`config.mk`:
```
export PLATFORM = asap7
export DESIGN_NAME = spike_hs_rx
export DESIGN_NICKNAME = d
export VERILOG_FILES = /design/src/rtl/spike_hs_pkg.sv /design/src/rtl/spike_hs_sync.sv /design/src/rtl/spike_hs_rx.sv
export SDC_FILE = /design/constraint.sdc
export NUM_CORES = 1
export LEC_CHECK = 0
export ABC_AREA = 1
export BUFFER_PORTS_ARGS = -buffer_cell BUFx2_ASAP7_75t_R
export CORE_ASPECT_RATIO = 1.4
export CORE_MARGIN = 1
export CORE_UTILIZATION = 35
export CORNER = BC
export DETAILED_ROUTE_END_ITERATION = 16
export PLACE_DENSITY = 0.55
export SLEW_MARGIN = 15
export SYNTH_ARGS = -nofsm -noshare
export SYNTH_HDL_FRONTEND = slang
export SYNTH_SLANG_ARGS = --single-unit
```
`constraint.sdc`:
```
# times in ps, capacitances in fF
create_clock -name clk -period 360 [get_ports clk]
set_clock_uncertainty 20 [all_clocks]
set_input_delay 18 -clock clk [delete_from_list [all_inputs] [get_ports clk]]
set_output_delay 18 -clock clk [all_outputs]
set_load 0.5 [all_outputs]
```
`src/rtl/spike_hs_pkg.sv`:
```
// spike_hs_pkg: shared handshake FSM states and default sizing for the spike receiver.
package spike_hs_pkg;
    typedef enum logic {IDLE, ACK_HI} hs_state_e;
    localparam int DEF_DATA_W     = 8;
    localparam int DEF_FIFO_DEPTH = 4;
endpackage

```
`src/rtl/spike_hs_sync.sv`:
```
// spike_hs_sync: STAGES-flop synchronizer with asynchronous reset to 0.
module spike_hs_sync #(
    parameter int STAGES = 2
) (
    input  logic clk,
    input  logic rst,
    input  logic d_i,
    output logic q_o
);
    logic [STAGES-1:0] sync_q, sync_d;
    assign sync_d = {sync_q[STAGES-2:0], d_i};
    assign q_o    = sync_q[STAGES-1];
    always_ff @(posedge clk or posedge rst)
        if (rst) sync_q <= '0;
        else     sync_q <= sync_d;
endmodule

```
`src/rtl/spike_hs_rx.sv`:
```
// spike_hs_rx: 4-phase bundled-data receiver from an async Muller pipeline into a clocked FIFO.
// Define SPIKE_HS_RX_SYNC3_EN for a 3-flop req_i synchronizer (default is 2 flops).
module spike_hs_rx
    import spike_hs_pkg::*;
#(
    parameter int DATA_W     = DEF_DATA_W,
    parameter int FIFO_DEPTH = DEF_FIFO_DEPTH
) (
    input  logic                          clk,
    input  logic                          rst,
    input  logic                          req_i,
    input  logic [DATA_W-1:0]             data_i,
    output logic                          ack_o,
    output logic                          out_valid_o,
    input  logic                          out_ready_i,
    output logic [DATA_W-1:0]             out_data_o,
    output logic [$clog2(FIFO_DEPTH):0]   fill_o
);
`ifdef SPIKE_HS_RX_SYNC3_EN
    localparam int SYNC_STAGES = 3;
`else
    localparam int SYNC_STAGES = 2;
`endif
    localparam int AW = $clog2(FIFO_DEPTH);
    localparam int FW = AW + 1;
    localparam logic [FW-1:0] FULL = FW'(FIFO_DEPTH);

    logic              req_s, push, pop;
    hs_state_e         state_q, state_d;
    logic [AW-1:0]     wptr_q, wptr_d, rptr_q, rptr_d;
    logic [FW-1:0]     fill_q, fill_d;
    logic [DATA_W-1:0] mem_q [FIFO_DEPTH];

    spike_hs_sync #(.STAGES(SYNC_STAGES)) u_sync (
        .clk (clk),
        .rst (rst),
        .d_i (req_i),
        .q_o (req_s)
    );

    assign ack_o       = state_q == ACK_HI;
    assign out_valid_o = fill_q != '0;
    assign out_data_o  = mem_q[rptr_q];
    assign fill_o      = fill_q;

    // A full FIFO withholds the capture, which keeps ack_o low and stalls the sender.
    always_comb begin
        push    = state_q == IDLE && req_s && fill_q < FULL;
        pop     = out_valid_o && out_ready_i;
        state_d = state_q == IDLE ? (push ? ACK_HI : IDLE) : (req_s ? ACK_HI : IDLE);
        wptr_d  = push ? wptr_q + AW'(1) : wptr_q;
        rptr_d  = pop ? rptr_q + AW'(1) : rptr_q;
        fill_d  = fill_q + FW'(push) - FW'(pop);
    end

    always_ff @(posedge clk or posedge rst)
        if (rst) begin
            state_q <= IDLE;
            wptr_q  <= '0;
            rptr_q  <= '0;
            fill_q  <= '0;
        end else begin
            state_q <= state_d;
            wptr_q  <= wptr_d;
            rptr_q  <= rptr_d;
            fill_q  <= fill_d;
        end

    always_ff @(posedge clk)
        if (push) mem_q[wptr_q] <= data_i;
endmodule

```
* Word-level counts from Yosys, hierarchy flattened
Memory sizes are Yosys's and may differ from the RTL's. Cells that the tools add are included.
Cells by class: $lt $le $gt $ge 1, shift operators 0, eq/ne operators 0, multiply operators 0, multiplexer cells 4, reductions and logical operators 4, bitwise gates (word level) 1, div/mod/pow operators 0, $add $sub $neg 4
Operator list (count):
- $add A2 B1 Y2 const B | 2
- $mux W1 | 4
- $add A3 B1 Y3 | 1
- $logic_and A1 B1 Y1 | 3
- $lt A3 B3 Y1 const B | 1
- $reduce_bool A3 Y1 | 1
- $sub A3 B1 Y3 | 1
- $not A1 Y1 | 1
Word-level totals: memory bits (writable) 32, word-level logic and storage cells 20, bits in latches 0, bits in registers 10, output and inout port bits 13, bits in read-only memories 0, memories 1, input bits 12
Memory list:
- mem_q | depth 4, bits a word 8, read ports 1, clocked after Yosys merged registers in 0, wr ports 1, line spike_hs_rx.sv:32 | logic [DATA_W-1:0] mem_q [FIFO_DEPTH];

* Depth between registers and ports, before layout
word-level depth 5, gate-level depth with buffers 7, gate-level depth less buffers 7

* By module
From an unflattened synthesis, not the netlist that was laid out.
Unflattened totals: cell total of the unflattened synthesis 195, area total of the unflattened synthesis 27.935 sq um
Modules (own cells, without submodules):
- spike_hs_rx | cells an instance 189, times used 1, area an instance 26.915 sq um, sequential area each 12.364 sq um
- spike_hs_sync | cells an instance 6, times used 1, area an instance 1.021 sq um, sequential area each 0.758 sq um

* Worst setup path after synthesis
OpenSTA, ideal clock, no wires.
path type register -> register, start point reg state_q, in the netlist ack_o, end point reg fill_q[1], in the netlist fill_o[1], setup time 15.0 ps, period minus slack after synthesis 204.6 ps, stages on the path, launching flop included 7, path buffers 0, slack 155.4 ps, required time 325.0 ps, arrival time 169.7 ps, cells stage by stage DFFASRHQNx1 -> NAND2x2 -> NOR2x2 -> XOR2x2 -> NOR2x1 -> FAx1 -> INVx1
On the way: cells in the longest elaborated chain, start to end 5
Ends and longest elaborated chain:
- from (decl) | line spike_hs_rx.sv:29 | hs_state_e state_q, state_d;
- from (signal assigned) | line spike_hs_rx.sv:63 | state_q <= state_d;
- $not A1 Y1
- $logic_and A1 B1 Y1 (2 in a row) | line spike_hs_rx.sv:48 | push = state_q == IDLE && req_s && fill_q < FULL;
- $add A3 B1 Y3 | line spike_hs_rx.sv:53 | fill_d = fill_q + FW'(push) - FW'(pop);
- $sub A3 B1 Y3 | line spike_hs_rx.sv:53
- named net fill_d[1] | line spike_hs_rx.sv:31 | logic [FW-1:0] fill_q, fill_d;
- to (signal assigned) | line spike_hs_rx.sv:66 | fill_q <= fill_d;
- to (decl) | line spike_hs_rx.sv:31
The timed path passes the listed nets, and every way through them passes these cells. A chain may end at the register's enable or synchronous reset.

* Final worst setup path
start point reg rptr_q[0], end point out out_data_o[1]
On the way: cells in the longest elaborated chain, start to end 1
Ends and longest elaborated chain:
- from (decl) | line spike_hs_rx.sv:30 | logic [AW-1:0] wptr_q, wptr_d, rptr_q, rptr_d;
- from (signal assigned) | line spike_hs_rx.sv:65 | rptr_q <= rptr_d;
- $mem_v2 Z4 W8
- to (decl) | line spike_hs_rx.sv:16 | output logic [DATA_W-1:0] out_data_o,
No other way between the ends.

==> impl_table.tex <==
\begin{tabular}{lr}
\hline
Metric & Value \\
\hline
\multicolumn{2}{l}{\textbf{Hold path}} \\
\quad Worst Hold Path Cells & 5 \\
\quad Startpoint of the worst hold path & out\_ready\_i \\
\quad Type of the most critical hold path & primary input to register \\
\quad Worst Hold Path EP & rptr\_q[0]\$\_DFFE\_PP0P\_ \\
\multicolumn{2}{l}{\textbf{Critical path}} \\
\quad Cell breakdown of the critical path & INVx1 -> AO21x1 -> AO21x1 -> NAND2x1 -> BUFx2 \\
\quad R2R cell count & 6 \\
\quad Critical path's largest stage delay & 71 ps \\
\quad Worst setup path category & register to primary output \\
\quad Most repeated library cell on the critical path & AO21x1 \\
\quad CP max FO & 11 \\
\quad Arrival time worst endpoint & 211 ps \\
\quad Max stage delay cell, worst path & DFFASRHQNx1 \\
\quad Worst setup slack for register-to-register paths & 143 ps \\
\quad Critical path required time & about 320 ps \\
\quad Critical R2R Launch & ack\_o\$\_DFF\_PP0\_ \\
\quad Capture instance of the worst register-to-register path & fill\_o[1]\$\_DFF\_PP0\_ \\
\quad Critical Path Sink Type & primary output \\
\quad Critical Path Start Type & register \\
\multicolumn{2}{l}{\textbf{CTS}} \\
\quad Number of sinks on the clock net & 42 \\
\quad Clock transition at the registers of the reported paths & 26 ps \\
\quad Buffer count from post-CTS setup fixing & 0 \\
\quad Clock network latency to the later pin of the worst-skew pair & approximately 40 ps \\
\quad Number of buffers created by CTS & 5 \\
\quad CTS tree & done \\
\quad Number of buffers on the longest clock path & 2 \\
\quad H-tree Lvls & 2 \\
\quad Clock root cell & BUFx2 \\
\multicolumn{2}{l}{\textbf{Placed design}} \\
\quad HPWL Detailed & between 300 and 400 um \\
\quad Number of buffer cells added on primary ports & 24 \\
\quad Placement-stage cell area & 32.8 um\^{}2 \\
\quad Setup Slack @ Placement & around 150 ps \\
\quad DP Cell Count & roughly 320 \\
\quad Final estimated routing congestion in global placement & roughly 0.52 \\
\multicolumn{2}{l}{\textbf{STA}} \\
\quad Tcrit/Tclk final & 0.693 \\
\quad Max\_slew headroom & 0.723 \\
\quad F\_max & 4.01 GHz \\
\quad Setup violation total in the final timing report & 0 \\
\quad Number of slew-limit violations in the final report & 0 \\
\quad Worst hold slack across all endpoints & roughly 6.5 ps \\
\quad Pin slew with the least headroom to its limit & between 80 and 90 ps \\
\quad Number of hold-slack violations in the final timing report & 0 \\
\quad Fin crit period & around 250 ps \\
\quad Total Negative Setup Slacks & 0 ps \\
\quad RSZ-0062 raised after global routing & no \\
\quad Post-route setup slack & between 100 and 150 ps \\
\multicolumn{2}{l}{\textbf{Floorplan}} \\
\quad Starting density of the core & 0.360 \\
\quad Area of the placeable core & 80.7 um\^{}2 \\
\quad Core Rows & 39 \\
\quad Die area & between 100 and 150 um\^{}2 \\
\quad Die extent in x & just under 10 um \\
\quad Ports placed on the boundary & 25 \\
\quad Die Span Y & between 10 and 15 um \\
\multicolumn{2}{l}{\textbf{Logic synthesis}} \\
\quad Top cell types by occurrence after synthesis & INVx1, OAI21x1, AO21x1, DFFHQNx1, NAND2x1 \\
\quad Leading cell type by number of instances after synthesis & INVx1 \\
\quad Number of synthesized register bits & between 40 and 50 \\
\quad Predominant post-synthesis flop cell & DFFHQNx1 \\
\quad Largest area contributor in the netlist & DFFHQNx1 \\
\quad Summed instance area of the synthesized netlist & 29.0 um\^{}2 \\
\quad Largest cells by area after synthesis & DFFHQNx1, OAI21x1, DFFASRHQNx1, AO21x1, NAND2x1 \\
\quad Share of the synthesized area in the top cell type & 0.321 \\
\quad Syn Inst Count & 217 \\
\quad Portion of the post-synthesis area used by sequential elements & 0.452 \\
\quad Mean instance size in the synthesized netlist & between 0.1 and 0.15 um\^{}2 \\
\quad Unique masters post-synth & 22 \\
\quad Share of flip-flops with an asynchronous set or reset & 0.238 \\
\quad Synth warn & 1 \\
\multicolumn{2}{l}{\textbf{Power}} \\
\quad Maximum ir drop on the vdd rail & approximately 3700 uV \\
\quad Share of total power consumed by net switching & 0.363 \\
\quad Portion of total power attributed to sequential cells & 0.393 \\
\quad Part of the power in the clock network & 0.107 \\
\quad Part of the power in combinational logic & 0.501 \\
\quad Internal Pwr Total & $\sim$0.66 mW \\
\quad Static leakage & 18.4 nW \\
\quad Areal power density over the cells & 28100 nW/um\^{}2 \\
\quad Net switching power of the design & roughly 0.38 mW \\
\multicolumn{2}{l}{\textbf{Run status}} \\
\quad Status & finished clean \\
\multicolumn{2}{l}{\textbf{Global routing}} \\
\quad Via count of the first global-routing pass & between 2000 and 2500 \\
\quad Global route total overflow & 0 \\
\quad First-pass GRT wire length & 892 um \\
\quad Global routing usage summed across all routing layers & 0.0571 \\
\quad Pin count of the biggest net entering global routing & 18 \\
\multicolumn{2}{l}{\textbf{Drt}} \\
\quad Via count normalized by instance count & 5.28 \\
\quad Initial DRC Count & 14 \\
\quad First-pass detailed-route iteration total & 2 \\
\quad Count of vias placed by the detailed router & 1966 \\
\quad Detailed-route wire length & about 540 um \\
\quad Average wire per standard cell & roughly 1.5 um \\
\quad Number of remaining DRC errors & 0 \\
\quad Remaining number of nets flagged by the antenna check after routing & 0 \\
\multicolumn{2}{l}{\textbf{Finish}} \\
\quad Share of final-layout standard cells stronger than drive strength 1 & 0.367 \\
\quad Number of inserted filler cells in the final layout & 472 \\
\quad Number of standard cells in the final layout excluding fillers & approximately 370 \\
\quad Number of nets in the finished design & roughly 300 \\
\quad Diodes inserted & 0 \\
\quad Finished layout cell area & $\sim$37 um\^{}2 \\
\quad Synth-to-Final Area Change & 26.7\% \\
\multicolumn{2}{l}{\textbf{Job}} \\
\quad Max-cap violation count & 0 \\
\hline
\end{tabular}
==> how the worst max path moves through the flow <==
stage	slack, ps	start	end
3_3_place_gp	149	ack_o$_DFF_PP0_	fill_o[1]$_DFF_PP0_
5_1_grt	98	rptr_q[0]$_DFFE_PP0P_	out_data_o[6]
6_report	111	rptr_q[0]$_DFFE_PP0P_	out_data_o[1]
2_1_floorplan	155	ack_o$_DFF_PP0_	fill_o[1]$_DFF_PP0_
4_1_cts	107	rptr_q[0]$_DFFE_PP0P_	out_data_o[1]
3_5_place_dp	147	ack_o$_DFF_PP0_	fill_o[1]$_DFF_PP0_
==> power groups by stage <==
stage                     combinational, mW  clock, mW  sequential, mW
final                                 0.518      0.111           0.406
after global routing                  0.546      0.118           0.413
after CTS                             0.522      0.114           0.407
after detailed placement              0.492          0           0.415
after global placement                0.490          0           0.415
after floorplan                       0.425          0           0.400
==> area by class of cell <==
type                    instances  area, um^2  share of cell area
inverters                      36        1.57              0.0428
well taps                      78        2.27              0.0619
tie cells                      10       0.437              0.0119
repair buffers                 69        5.06               0.138
multi-input cells             129        13.5               0.366
flip-flops and latches         42        13.1               0.357
clock buffers                   8       0.846              0.0230
==> critical path, delay by kind of cell, from the launching register on <==
kind                   cells  cell delay (ps)
DFF                        1               71
buffers and inverters      2               49
AOI/OAI and AO/OA          2               40
and+or+nand+nor            1               10
==> state kept, by name, indices dropped and copies added (netlist names) <==
name           count
fill_o             3
mem_q             32
wptr_q             2
u_sync.sync_q      2
rptr_q             2
ack_o              1
==> repair_timing <==
item,in CTS,in global routing
gates resized for setup,0,0
endpoints found under the hold margin,46,0
hold buffers,43,0
==> logic make-up (layout without fill, tap and decap cells) <==
kind of cell	after synthesis	count (layout)	synth area share
AOI/OAI and AO/OA	82	82	0.289
buffers and inverters	45	113	0.0829
xor gates and xnor gates	6	6	0.0331
other	1	10	0.00151
and+or+nand+nor	39	39	0.130
DFF	42	42	0.452
adders and majority gates	2	2	0.0116
==> layout by cell type (no fill, tap or decap), types with 2 or more instances in the layout <==
cell type,n
BUFx2,73
INVx1,36
OAI21x1,33
AO21x1,32
DFFHQNx1,32
NAND2x1,26
OA21x2,16
DFFASRHQNx1,10
TIEHIx1,10
XOR2x2,6
NAND2x2,4
NOR2x1,3
OR4x1,2
BUFx3,2
==> per-layer routing <==
| layer | wire, um | GRT usage | up-vias | share of wire |
|---|---|---|---|---|
| M7 | 0 | 0 | - | 0 |
| M6 | 0 | 0 | 0 | 0 |
| M5 | 15 | 0.0208 | 0 | 0.028 |
| M4 | 30 | 0.0195 | 17 | 0.055 |
| M3 | 287 | 0.128 | 61 | 0.53 |
| M2 | 209 | 0.108 | 1057 | 0.38 |
| M1 | - | - | 831 | - |
==> metrics by stage <==
step | total power [mW] | utilization
detailed placement | 0.907 | 0.406
floorplan | 0.825 | -
CTS | 1.04 | 0.455
global placement | 0.905 | 0.406
global route | 1.08 | 0.455
finish | 1.03 | 0.455
Power figures use the tool's default switching activity.
